`config.mk`:
```
export PLATFORM = ihp-sg13g2
export DESIGN_NAME = fp_convert
export DESIGN_NICKNAME = d
export VERILOG_FILES = /design/src/rtl/fp_convert_pkg.sv /design/src/rtl/fp_convert_shift.sv /design/src/rtl/fp_convert.sv
export SDC_FILE = /design/constraint.sdc
export NUM_CORES = 1
export LEC_CHECK = 0
export ABC_AREA = 1
export BUFFER_PORTS_ARGS = -buffer_cell sg13g2_buf_2
export CORE_ASPECT_RATIO = 1.5
export CORE_UTILIZATION = 55
export DETAILED_ROUTE_END_ITERATION = 8
export HOLD_SLACK_MARGIN = 0.05
export PLACE_DENSITY = 0.75
export SLEW_MARGIN = 15
export SYNTH_ARGS = -nofsm -noshare
export SYNTH_HDL_FRONTEND = slang
export SYNTH_HIERARCHICAL = 1
export SYNTH_SLANG_ARGS = --single-unit
```
`constraint.sdc`:
```
create_clock -name clk -period 9.8 [get_ports clk]
set_clock_uncertainty 0.1 [all_clocks]
set_input_delay 1.96 -clock clk [delete_from_list [all_inputs] [get_ports clk]]
set_output_delay 1.96 -clock clk [all_outputs]
set_load 0.01 [all_outputs]
```
`src/rtl/fp_convert_pkg.sv`:
```
// fp_convert_pkg: shared constants, the float class enum and the saturation
// constant helpers for the float-to-fixed converter.
//   FP_EXP_W / FP_MAN_W / FP_BIAS : IEEE-754 single-precision field layout
//   fp_class_e                    : ZERO, NORMAL, INF, NAN
//   max_pos / min_neg             : saturation limits for a given fixed width
package fp_convert_pkg;

    localparam int FP_EXP_W = 8;
    localparam int FP_MAN_W = 23;
    localparam int FP_BIAS  = 127;

    typedef enum logic [1:0] {
        ZERO   = 2'd0,
        NORMAL = 2'd1,
        INF    = 2'd2,
        NAN    = 2'd3
    } fp_class_e;

    // Largest positive two's-complement value of width fixed_w (low bits).
    function automatic logic [63:0] max_pos(input int fixed_w);
        return (64'd1 << (fixed_w - 1)) - 64'd1;
    endfunction

    // Most negative two's-complement value of width fixed_w (low bits).
    function automatic logic [63:0] min_neg(input int fixed_w);
        return ~64'd0 << (fixed_w - 1);
    endfunction

endpackage

```
`src/rtl/fp_convert_shift.sv`:
```
// fxp_shift_round: combinational barrel shifter that scales a 24-bit float
// significand into the fixed-point grid, rounds half away from zero on the
// magnitude and flags results that do not fit the signed range.
//   sig_i : significand with hidden bit (1.m)
//   exp_i : unbiased exponent (signed)
//   neg_i : sign of the value, selects the asymmetric magnitude limit
//   mag_o : low FIXED_WIDTH+1 bits of the exact rounded magnitude
//   ovf_o : rounded magnitude exceeds the representable range
module fxp_shift_round
    import fp_convert_pkg::*;
#(
    parameter int FRACTIONAL_WIDTH = 20,
    parameter int FIXED_WIDTH      = 24
) (
    input  logic               [FP_MAN_W:0]    sig_i,
    input  logic signed        [FP_EXP_W+1:0]  exp_i,
    input  logic                               neg_i,
    output logic               [FIXED_WIDTH:0] mag_o,
    output logic                               ovf_o
);

    localparam int SIG_W   = FP_MAN_W + 1;
    // Wide enough to hold the significand after the largest clamped left
    // shift, so overflow can be judged on the exact value.
    localparam int WIDE_W  = SIG_W + FIXED_WIDTH + 1;
    localparam int LSH_MAX = FIXED_WIDTH + 1;
    localparam int RSH_MAX = SIG_W + 1;

    // Half-away rounding on a magnitude only needs the guard bit: adding it
    // is floor(x + 0.5), and bits below the guard cannot change the outcome.
    function automatic logic [SIG_W:0] round_half_away(input logic [SIG_W:0] ext);
        return {1'b0, ext[SIG_W:1]} + {{SIG_W{1'b0}}, ext[0]};
    endfunction

    int                  sh;
    int                  lsh;
    int                  rsh;
    logic [SIG_W:0]      ext;
    logic [WIDE_W-1:0]   wide;
    logic [WIDE_W-1:0]   limit;

    always_comb begin
        lsh  = 0;
        rsh  = 0;
        ext  = '0;
        wide = '0;
        sh   = int'(exp_i) + FRACTIONAL_WIDTH - FP_MAN_W;
        if (sh >= 0) begin
            // Shifts beyond LSH_MAX overflow anyway and leave the low bits
            // zero, exactly as the unclamped shift would.
            lsh  = (sh > LSH_MAX) ? LSH_MAX : sh;
            wide = WIDE_W'(sig_i) << lsh;
        end else begin
            rsh  = (-sh > RSH_MAX) ? RSH_MAX : -sh;
            ext  = {sig_i, 1'b0} >> rsh;
            wide = WIDE_W'(round_half_away(ext));
        end
        // A negative value may reach one LSB further than a positive one.
        limit = neg_i ? WIDE_W'(max_pos(FIXED_WIDTH)) + WIDE_W'(1)
                      : WIDE_W'(max_pos(FIXED_WIDTH));
        ovf_o = (wide > limit);
        mag_o = wide[FIXED_WIDTH:0];
    end

endmodule

```
`src/rtl/fp_convert.sv`:
```
// fp_convert: three-stage IEEE-754 single to signed Q(INTEGER_WIDTH).(FRACTIONAL_WIDTH)
// converter feeding the CORDIC fixed-point datapath. Latency is three enabled
// clock edges; one conversion accepted per enabled cycle.
//   clk    : rising-edge clock
//   rst    : synchronous active-high reset, priority over clk_en
//   clk_en : advances every pipeline stage
//   dataa  : IEEE-754 single-precision input
//   result : signed fixed-point output, registered
//   ovf    : out of range, Inf or NaN, registered
// Build option: define FP_CONVERT_SATURATE_EN to clamp overflow and Inf to
// the signed limits; otherwise overflow wraps and Inf yields 0.
module fp_convert
    import fp_convert_pkg::*;
#(
    parameter  int INTEGER_WIDTH    = 4,
    parameter  int FRACTIONAL_WIDTH = 20,
    localparam int FIXED_WIDTH      = INTEGER_WIDTH + FRACTIONAL_WIDTH
) (
    input  logic                          clk,
    input  logic                          rst,
    input  logic                          clk_en,
    input  logic        [31:0]            dataa,
    output logic signed [FIXED_WIDTH-1:0] result,
    output logic                          ovf
);

    localparam logic [FIXED_WIDTH-1:0] MAX_POS = FIXED_WIDTH'(max_pos(FIXED_WIDTH));
    localparam logic [FIXED_WIDTH-1:0] MIN_NEG = FIXED_WIDTH'(min_neg(FIXED_WIDTH));

    // Stage 1: field decode and classification
    logic                        sign_d;
    fp_class_e                   cls_d;
    logic signed [FP_EXP_W+1:0]  exp_d;
    logic        [FP_MAN_W:0]    sig_d;

    logic                        sign_p1_q;
    fp_class_e                   cls_p1_q;
    logic signed [FP_EXP_W+1:0]  exp_p1_q;
    logic        [FP_MAN_W:0]    sig_p1_q;

    always_comb begin
        sign_d = dataa[31];
        exp_d  = $signed({2'b00, dataa[30:23]}) - (FP_EXP_W+2)'(FP_BIAS);
        sig_d  = {1'b1, dataa[22:0]};
        if (dataa[30:23] == '0)
            cls_d = ZERO;
        else if (dataa[30:23] == '1)
            cls_d = (dataa[22:0] == '0) ? INF : NAN;
        else
            cls_d = NORMAL;
    end

    // Stage 2: scale, round, range check
    logic [FIXED_WIDTH:0] sh_mag;
    logic                 sh_ovf;
    logic [FIXED_WIDTH:0] mag_d;
    logic                 ovf_p2_d;

    logic [FIXED_WIDTH:0] mag_p2_q;
    logic                 ovf_p2_q;
    logic                 sign_p2_q;
`ifdef FP_CONVERT_SATURATE_EN
    logic                 nan_p2_q;
`endif

    fxp_shift_round #(
        .FRACTIONAL_WIDTH (FRACTIONAL_WIDTH),
        .FIXED_WIDTH      (FIXED_WIDTH)
    ) u_shift_round (
        .sig_i (sig_p1_q),
        .exp_i (exp_p1_q),
        .neg_i (sign_p1_q),
        .mag_o (sh_mag),
        .ovf_o (sh_ovf)
    );

    // Inf and NaN carry a zero magnitude so the wrap build outputs 0 for them.
    always_comb begin
        mag_d    = '0;
        ovf_p2_d = 1'b0;
        case (cls_p1_q)
            NORMAL: begin
                mag_d    = sh_mag;
                ovf_p2_d = sh_ovf;
            end
            INF, NAN: ovf_p2_d = 1'b1;
            default: ;
        endcase
    end

    // Stage 3: sign application and saturation/wrap
    logic signed [FIXED_WIDTH-1:0] signed_val;
    logic signed [FIXED_WIDTH-1:0] result_d;

    always_comb begin
        signed_val = sign_p2_q ? -mag_p2_q[FIXED_WIDTH-1:0] : mag_p2_q[FIXED_WIDTH-1:0];
`ifdef FP_CONVERT_SATURATE_EN
        if (nan_p2_q)
            result_d = '0;
        else if (ovf_p2_q)
            result_d = sign_p2_q ? MIN_NEG : MAX_POS;
        else
            result_d = signed_val;
`else
        result_d = signed_val;
`endif
    end

    always_ff @(posedge clk) begin
        if (rst) begin
            sign_p1_q <= 1'b0;
            cls_p1_q  <= ZERO;
            exp_p1_q  <= '0;
            sig_p1_q  <= '0;
            mag_p2_q  <= '0;
            ovf_p2_q  <= 1'b0;
            sign_p2_q <= 1'b0;
`ifdef FP_CONVERT_SATURATE_EN
            nan_p2_q  <= 1'b0;
`endif
            result    <= '0;
            ovf       <= 1'b0;
        end else if (clk_en) begin
            sign_p1_q <= sign_d;
            cls_p1_q  <= cls_d;
            exp_p1_q  <= exp_d;
            sig_p1_q  <= sig_d;
            mag_p2_q  <= mag_d;
            ovf_p2_q  <= ovf_p2_d;
            sign_p2_q <= sign_p1_q;
`ifdef FP_CONVERT_SATURATE_EN
            nan_p2_q  <= (cls_p1_q == NAN);
`endif
            result    <= result_d;
            ovf       <= ovf_p2_q;
        end
    end

endmodule

```
==> results of run 1 <==
state kept, by name (all words and copies together), names as in the netlist:
name and flops:
mag_p2_q 24, result 24, sig_p1_q 24, ovf 1
ovf_p2_q 1, sign_p1_q 1, sign_p2_q 1, exp_p1_q 9
cls_p1_q 2
cells in the final DEF (no fill, tap or decap), types with 8 or more instances in the layout:
master	netlist	final
nand2_1	264	264
inv_1	162	171
nor2_1	165	165
nand3_1	144	144
o21ai_1	134	134
a21oi_1	129	129
buf_1	69	107
dfrbpq_1	87	87
tiehi	1	87
buf_2	10	59
nand4_1	33	33
a22oi_1	32	32
nand2b_1	29	29
nor3_1	27	27
xnor2_1	25	25
nand2_2	19	19
buf_16	0	16
mux2_1	16	16
and2_1	15	15
nor2b_1	14	14
nor3_2	8	8
a21o_1	8	8
routing by layer:
metal / up-vias / track usage / wire [um]
Metal5: - / 0 / 17
Metal4: 6 / 0.0173 / 4450
Metal3: 454 / 0.139 / 12600
Metal2: 4407 / 0.325 / 18600
Metal1: 5079 / - / -
cells by family after synthesis:
logic type / count (synthesis) / synth area share
compound gates: 304 / 0.182
xor+xnor: 28 / 0.0259
buf+inv: 253 / 0.105
flops: 87 / 0.272
mux: 16 / 0.0185
other cells: 1 / 0.000463
simple gates: 746 / 0.397
power groups by stage:
stage	Combinational [mW]	Clock, mW	Sequential, mW
after floorplan	0.288	0	0.513
after global placement	0.378	0	0.514
after detailed placement	0.382	0	0.515
after CTS	0.384	0.376	0.511
after global routing	0.433	0.390	0.512
final	0.389	0.369	0.511
stage by stage:
stage | setup WS [ns] | power [mW] | cells
2_1_floorplan | 5.97 | 0.801 | 1521
3_3_place_gp | 4.92 | 0.892 | 1600
3_5_place_dp | 4.84 | 0.897 | 1600
4_1_cts | 4.81 | 1.27 | 1626
5_1_grt | 4.21 | 1.33 | 1626
6_report | 4.71 | 1.27 | 1626
critical path, delay by kind of cell (launching register included):
kind,cells,cell delay (ns)
buf+inv,4,0.63
compound gates,1,0.13
simple gates,34,3.82
flops,1,0.26
final cells by class:
cell class | instances | share of cell area
Tie cell | 87 | 0.0357
Multi-Input combinational cell | 1094 | 0.552
Clock inverter | 9 | 0.00277
Clock buffer | 17 | 0.0424
Inverter | 166 | 0.0515
Timing Repair Buffer | 166 | 0.0742
Sequential cell | 87 | 0.241
worst max-delay path by stage:
stage / cells past startpoint / start / slack (ns) / end
final: 39 / exp_p1_q[0]$_SDFFE_PP0P_ / 4.71 / ovf_p2_q$_SDFFE_PP0P_
after global routing: 39 / exp_p1_q[0]$_SDFFE_PP0P_ / 4.21 / ovf_p2_q$_SDFFE_PP0P_
after CTS: 39 / exp_p1_q[0]$_SDFFE_PP0P_ / 4.81 / ovf_p2_q$_SDFFE_PP0P_
after detailed placement: 39 / exp_p1_q[0]$_SDFFE_PP0P_ / 4.84 / ovf_p2_q$_SDFFE_PP0P_
after global placement: 42 / exp_p1_q[0]$_SDFFE_PP0P_ / 4.92 / ovf_p2_q$_SDFFE_PP0P_
after floorplan: 41 / exp_p1_q[2]$_SDFFE_PP0P_ / 5.97 / ovf_p2_q$_SDFFE_PP0P_
==> reports/qor.yml, run 1 <==
outcome:
  status: "finished, violations left"
  violations: "max-fanout violations"
cells_and_area:
  design_area_sq_um: 17700
  final_layout_size_suffix_gt1_frac: 0.0744
  area_growth_syn_to_layout_pct: 12.7
  multi_input_area_sq_um: 9770
  final_util: 0.631
  area.sequential_sq_um: 4260
  antenna_cells: 0
  n_fill_cell: 1700
  fin_nets: 1654
floorplan:
  io_pins: 60
  nWellTaps: 0
  core-area_sq_um: 28000
  rows: 54
  die_w_um: 173
  die_area_sq_um: 41800
  fp.dieH_um: 242
  start_util: 0.560
detailed_routing:
  drt-total-wl_mm: 35.6
  drt-pass1-iter-count: 5
  viasPerCell: 6.12
  dr.first_iter.drc_count: 933
  wl_per_cell_um: 21.9
  vias: 9946
  postRouteAntennaNets: 0
  drc_errors: 0
job:
  cap_violations: 0
cts:
  tritoncts: "done"
  postCtsSetupBuffers: 0
  h-tree-depth: 4
  cts.sinks: 87
  cts_buffers: 17
  clock_latency_ns: 0.30
  cts_buffer_depth: 2
  cts_resized: 0
  cts_root_buf: "buf_8"
  clk_pin_slew_ns: 0.03
  holdBufCountCts: 0
critical_path:
  crit_type: "reg2reg"
  endpoint_kind: "register"
  reg2reg_from: "exp_p1_q[0]$_SDFFE_PP0P_"
  cpPeakStageDelay_ns: 0.26
  path_max_fanout: 8
  crit_top_cell: "nand3_1"
  worstPathRequired_ns: 9.86
  startpoint_type: "register"
  r2r_cells: 39
  timing.reg2reg.setup_slack_ns: 4.71
  cp.arrival_ns: 5.15
  crit-reg2reg-capture: "ovf_p2_q$_SDFFE_PP0P_"
  crit_path_top_delay_cell: "dfrbpq_1"
sta:
  worst_pin_slew_ns: 0.414
  fin_crit_sh: 0.519
  hold_viol: 0
  setup_viol: 0
  slew_headroom: 0.835
  fin_crit_ns: 5.09
  whs_ns: 0.215
  grt_setup_unrepaired: "no"
  drv_fanout: 1
  drv_slew: 0
  setup_tns_ns: 0
  fmax_ghz: 0.197
synthesis:
  synth_area_leaders: "dfrbpq_1 (27%), nand2_1 (12%), nand3_1 (8.3%)"
  yosys.area.top_type: "dfrbpq_1"
  synth_top_flop_cell: "dfrbpq_1"
  ys_warn_count: 4
  yosys.area.top_type_share: 0.272
  synth_seq_cells: 87
  synthTopCellsByCount: "nand2_1 (264), nor2_1 (165), inv_1 (162), nand3_1 (144), o21ai_1 (134)"
  yosysMostFrequentCell: "nand2_1"
  syn-cell-area_sq_um: 15700
  ys_seq_area_frac: 0.272
  syn_inst: 1435
  avgSynthCellArea_sq_um: 10.9
  synth_cell_types: 33
pwr:
  vdd_drop_max_mv: 1.29
  p_int_mw: 0.877
  seqPwrFrac: 0.402
  cellLeakagePower_nw: 693
  pwr-share-comb: 0.307
  p_sw_mw: 0.391
  powerDensity_nw_per_um2: 71.8
  p_sw_frac: 0.308
  power.share.clock: 0.291
placement:
  place_congestion: 0.584
  io_buffer_count: 59
  hpwl_mm: 30.2
  placed_area_sq_um: 16900
min_path:
  min_to: "cls_p1_q[1]$_SDFFE_PP0P_"
  whs_path_depth: 2
  min-delay-start: "cls_p1_q[1]$_SDFFE_PP0P_"
  min_path_type: "reg2reg"
grt:
  grtUsageTotal: 0.114
  grt-ovfl-total: 0
  antenna_found_initial: 0
  grt_pass1_vias: 9006
  grt_max_degree: 17
  grt_pass1_wl_mm: 55.4
Power figures use the tool's default switching activity.
==> run 2: changes to the inputs <==
Settings changed: ABC_AREA 1 to 0, PLACE_DENSITY 0.75 to 0.77.
Clock period 9.8 ns to 4.19 ns, I/O delays scaled along.
==> reports/qor.yml, run 2 <==
outcome:
  status: "finished, violations left"
  violations: "max-fanout violations"
floorplan:
  nWellTaps: 0
  die_area_sq_um: 50300
  start_util: 0.562
  io_pins: 60
  rows: 60
  core-area_sq_um: 34800
  fp.dieH_um: 266
  die_w_um: 189
sta:
  hold_viol: 0
  setup_tns_ns: 0
  setup_viol: 0
  worst_pin_slew_ns: 0.452
  whs_ns: 0.205
  drv_slew: 0
  slew_headroom: 0.820
  fin_crit_ns: 4.05
  fmax_ghz: 0.247
  fin_crit_sh: 0.968
  drv_fanout: 1
detailed_routing:
  wl_per_cell_um: 30.3
  drt-total-wl_mm: 56.4
  drt-pass1-iter-count: 5
  drc_errors: 0
  vias: 13800
  dr.first_iter.drc_count: 1646
  postRouteAntennaNets: 0
  viasPerCell: 7.44
cells_and_area:
  area_growth_syn_to_layout_pct: 12.9
  final_layout_size_suffix_gt1_frac: 0.0796
  largest_registers: "mag_p2_q x24, result x24, sig_p1_q x24"
  layout_commonest_cell: "buf_1"
  n_fill_cell: 1956
  fin_nets: 1887
  antenna_cells: 0
  final_cell_mix: "buf_1 (216), nand2_1 (189), nor2_1 (144), o21ai_1 (130), a21oi_1 (118)"
cts:
  cts_root_buf: "buf_8"
  cts.sinks: 87
  cts_buffer_depth: 2
  holdBufCountCts: 0
  cts_buffers: 17
  tritoncts: "done"
  h-tree-depth: 4
  clk_pin_slew_ns: 0.03
  clock_latency_ns: 0.31
critical_path:
  endpoint_kind: "register"
  crit_start: "exp_p1_q[4]$_SDFFE_PP0P_"
  path_depth: 26
  crit_type: "reg2reg"
  path_max_fanout: 8
  cp_top_family: "simple AND/OR/NAND/NOR gates"
  cp.arrival_ns: 4.12
  crit-reg2reg-capture: "ovf_p2_q$_SDFFE_PP0P_"
  cpPeakStageDelay_ns: 0.29
  crit_path_top_delay_cell: "nor4_1"
  crit_path_end: "ovf_p2_q$_SDFFE_PP0P_"
  startpoint_type: "register"
  timing.reg2reg.setup_slack_ns: 0.14
  r2r_cells: 26
  reg2reg_from: "exp_p1_q[4]$_SDFFE_PP0P_"
  critPathBufInv: 8
  worstPathRequired_ns: 4.25
grt:
  grt_pass1_vias: 12300
  grt_pass1_wl_mm: 84.5
  grtUsageTotal: 0.148
  antenna_found_initial: 0
  grt_max_degree: 17
  grt-ovfl-total: 0
synthesis:
  yosys.area.top_type_share: 0.218
  ys_seq_area_frac: 0.218
  yosys.area.top_type: "dfrbpq_1"
  syn-cell-area_sq_um: 19600
  synth_area_leaders: "dfrbpq_1 (22%), nand2_1 (7.0%), o21ai_1 (6.0%)"
  syn_inst: 1614
  yosysMostFrequentCell: "nand2_1"
  ys_warn_count: 4
  synth_top_flop_cell: "dfrbpq_1"
  avgSynthCellArea_sq_um: 12.1
  synth_cell_types: 34
  synth_seq_cells: 87
  synthTopCellsByCount: "nand2_1 (190), nor2_1 (146), o21ai_1 (130), a21oi_1 (124), buf_1 (124)"
placement:
  hpwl_mm: 46.4
  place_congestion: 0.649
  io_buffer_count: 59
pwr:
  cellLeakagePower_nw: 883
  vdd_drop_max_mv: 6.83
  powerDensity_nw_per_um2: 127
  power_mw: 2.82
min_path:
  min_path_type: "reg2reg"
job:
  cap_violations: 0
==> run 2: how the worst min path moves through the flow <==
stage,startpoint,endpoint,slack (ns),cells after the start
2_1_floorplan,exp_p1_q[7]$_SDFFE_PP0P_,exp_p1_q[7]$_SDFFE_PP0P_,0.16,2
3_3_place_gp,result[0]$_SDFFE_PP0P_,result[0]$_SDFFE_PP0P_,0.19,2
3_5_place_dp,ovf$_SDFFE_PP0P_,ovf$_SDFFE_PP0P_,0.20,2
4_1_cts,ovf$_SDFFE_PP0P_,ovf$_SDFFE_PP0P_,0.21,2
5_1_grt,ovf_p2_q$_SDFFE_PP0P_,ovf$_SDFFE_PP0P_,0.22,2
6_report,ovf$_SDFFE_PP0P_,ovf$_SDFFE_PP0P_,0.20,2
==> run 2: power by group <==
group / switching, mW / internal (mW)
sequential: 0.0323 / 1.16
combinational: 0.488 / 0.284
clock: 0.274 / 0.578
==> run 2: area by class of cell <==
type	instances	area, sq um	share of cell area
timing repair buffer	309	2460	0.111
clock inverter	9	49.0	0.00222
tie	87	631	0.0286
inverter	50	272	0.0123
multi-input combinational	1300	13700	0.619
sequential	87	4260	0.193
clock buffer	17	749	0.0339
==> run 2: kinds of logic (layout without fill, tap and decap cells) <==
family          after synthesis  after routing  synth area share
compound gates              399            399             0.211
xor+xnor                     28             28            0.0208
buf+inv                     226            385            0.0895
flops                        87             87             0.218
mux                          64             64            0.0807
other cells                   1             87          0.000371
simple gates                809            809             0.380
==> run 2: what timing repair did <==
item                       in CTS  in global routing
setup buffers                   4                 50
pin swaps                       2                 38
setup endpoints to repair       1                  6
gates resized for setup         0                 34
==> run 2: worst min-delay path: cells and delay by family, from the launching register on <==
kind / cells / cell delay [ns]
compound gates: 1 / 0.05
flops: 1 / 0.17
simple gates: 1 / 0.04
==> run 2: metrics by stage <==
step           setup WS (ns)  std cells  cell area [sq um]   util
5_1_grt              -0.0824       1859              22100  0.635
4_1_cts               0.0159       1809              21500  0.618
2_1_floorplan          0.814       1700              20200      -
3_3_place_gp          0.0696       1779              20700  0.594
6_report               0.135       1859              22100  0.635
3_5_place_dp         0.00422       1779              20700  0.594
==> run 2: layer usage <==
metal	vias up	global-route usage	routed length, um
Metal4	36	0.0587	11200
Metal1	6354	-	-
Metal5	-	0.0000694	73
Metal3	1205	0.175	19600
Metal2	6239	0.391	25400
==> run 3: changes to the inputs <==
--- a/config.mk
+++ b/config.mk
@@ -14,2 +14,4 @@
 export PLACE_DENSITY = 0.77
+export REMOVE_ABC_BUFFERS = 1
+export SETUP_SLACK_MARGIN = 0.15
 export SLEW_MARGIN = 15
==> constraint.sdc (replaced) <==
create_clock -name clk -period 4.19 [get_ports clk]
set_clock_uncertainty 0.1 [all_clocks]
set_input_delay 0.6285 -clock clk [delete_from_list [all_inputs] [get_ports clk]]
set_output_delay 0.6285 -clock clk [all_outputs]
set_load 0.01 [all_outputs]
==> reports/qor.yml, run 3 (same netlist as run 2, synthesis figures left out) <==
sta:
  grt_setup_unrepaired: "no"
  fin_crit_ns: 4.03
  slew_headroom: 0.815
  worst_pin_slew_ns: 0.464
  drv_fanout: 1
  hold_viol: 0
  fmax_ghz: 0.248
  setup_viol: 0
  fin_crit_sh: 0.961
  drv_slew: 0
cells_and_area:
  final_cell_mix: "buf_1 (212), nand2_1 (190), nor2_1 (144), o21ai_1 (130), a21oi_1 (118)"
  final_util: 0.639
  final_layout_size_suffix_gt1_frac: 0.0878
  fin_nets: 1896
  layout_commonest_cell: "buf_1"
  n_fill_cell: 1946
  largest_registers: "mag_p2_q x24, result x24, sig_p1_q x24"
  antenna_cells: 0
  fin_cells: 1868
  area_growth_syn_to_layout_pct: 13.7
detailed_routing:
  drt-total-wl_mm: 56.8
  dr.first_iter.drc_count: 1481
  viasPerCell: 7.48
  metal2_length_mm: 24.5
  dr_wl_metal4_mm: 12.5
  postRouteAntennaNets: 0
  drt-pass1-iter-count: 5
  wl_metal3_mm: 19.6
  top_layer: "Metal5"
  wl_per_cell_um: 30.4
  vias: 14000
  drc_errors: 0
pwr:
  cellLeakagePower_nw: 877
  powerDensity_nw_per_um2: 127
  vdd_drop_max_mv: 7.07
floorplan:
  fp.dieH_um: 266
  die_area_sq_um: 50300
  io_pins: 60
  nWellTaps: 0
  rows: 60
  start_util: 0.562
  core-area_sq_um: 34800
  die_w_um: 189
grt:
  grt_max_degree: 17
  antenna_found_initial: 0
  grt_pass1_vias: 12300
  grt_pass1_wl_mm: 83.9
  grt-ovfl-total: 0
  grtUsageTotal: 0.146
cts:
  tritoncts: "done"
  h-tree-depth: 4
  holdBufCountCts: 0
  cts.sinks: 87
  cts_buffers: 17
  cts_root_buf: "buf_8"
  cts_buffer_depth: 2
  clk_pin_slew_ns: 0.03
  clock_latency_ns: 0.30
critical_path:
  path_max_fanout: 8
  crit_top_cell: "a221oi_1"
  startpoint_type: "register"
  timing.reg2reg.setup_slack_ns: 0.16
  worstPathRequired_ns: 4.26
  crit_type: "reg2reg"
  endpoint_kind: "register"
  crit_path_top_delay_cell: "or4_1"
  cp.arrival_ns: 4.10
  r2r_cells: 25
  cpPeakStageDelay_ns: 0.27
  crit-reg2reg-capture: "ovf_p2_q$_SDFFE_PP0P_"
  reg2reg_from: "exp_p1_q[2]$_SDFFE_PP0P_"
min_path:
  min_to: "result[0]$_SDFFE_PP0P_"
  min-delay-start: "result[0]$_SDFFE_PP0P_"
  whs_path_depth: 2
  min_path_type: "reg2reg"
job:
  cap_violations: 0
outcome:
  violations: "max-fanout violations"
  status: "finished, violations left"
placement:
  place_inst: 1789
  hpwl_mm: 46.6
  place_congestion: 0.667
  io_buffer_count: 59
-- run 3: changes by cell type in the layout (fill, tap and decap cells not counted), moves of 2 or more --
| cell | change |
|---|---|
| dfrbpq_1 | -2 |
| buf_2 | +11 |
| dfrbpq_2 | +2 |
| nor4_2 | +3 |
| buf_8 | +2 |
| nor4_1 | -3 |
| buf_1 | -4 |
-- run 3: metal layers --
| metal | vias to the layer above | global-route usage |
|---|---|---|
| Metal1 | 6361 | - |
| Metal2 | 6304 | 0.385 |
| Metal3 | 1283 | 0.174 |
| Metal4 | 30 | 0.0619 |
| Metal5 | - | 0 |
-- run 3: worst max-delay path by stage --
stage | from | depth (start not counted) | endpoint
after floorplan | exp_p1_q[1]$_SDFFE_PP0P_ | 18 | ovf_p2_q$_SDFFE_PP0P_
after global placement | exp_p1_q[2]$_SDFFE_PP0P_ | 23 | ovf_p2_q$_SDFFE_PP0P_
after detailed placement | exp_p1_q[2]$_SDFFE_PP0P_ | 24 | ovf_p2_q$_SDFFE_PP0P_
after CTS | exp_p1_q[2]$_SDFFE_PP0P_ | 24 | ovf_p2_q$_SDFFE_PP0P_
after global routing | exp_p1_q[2]$_SDFFE_PP0P_ | 25 | ovf_p2_q$_SDFFE_PP0P_
final | exp_p1_q[2]$_SDFFE_PP0P_ | 25 | ovf_p2_q$_SDFFE_PP0P_
-- run 3: through the flow --
step	setup WS, ns	cell area, sq um	hold WS [ns]	total power, mW	TNS, ns
detailed placement	0.0853	20800	0.203	1.92	0
global placement	0.191	20800	0.198	1.91	0
floorplan	-1.16	18700	0.170	1.66	-10.62
CTS	0.161	21700	0.182	2.79	0
global route	0.0195	22300	0.235	2.93	0
finish	0.163	22300	0.208	2.83	0
-- run 3: final cells by class --
class | count | area, sq um | area share
inverter | 50 | 272 | 0.0122
timing repair buffer | 318 | 2580 | 0.116
multi-input combinational | 1300 | 13700 | 0.616
clock buffer | 17 | 749 | 0.0337
sequential | 87 | 4270 | 0.192
clock inverter | 9 | 49.0 | 0.00220
tie | 87 | 631 | 0.0284
-- run 3: power breakdown --
part	switching [mW]	internal, mW	total (mW)
Clock	0.287	0.578	0.865
Combinational	0.484	0.285	0.769
Sequential	0.0314	1.16	1.19
Total	0.802	2.02	2.83
-- run 3: repair_timing --
item / 4_1_cts / 5_1_grt
resized for setup: 6 / 37
setup buffers: 8 / 45
pin swaps: 6 / 36
setup endpoints to repair: 1 / 3
-- run 3: worst max-delay path: cells and delay by family (launching register included) --
kind / cells / cell delay, ns
and+or+nand+nor: 8 / 1.47
AOI/OAI and AO/OA: 10 / 1.27
DFF: 1 / 0.21
buffers and inverters: 7 / 0.84
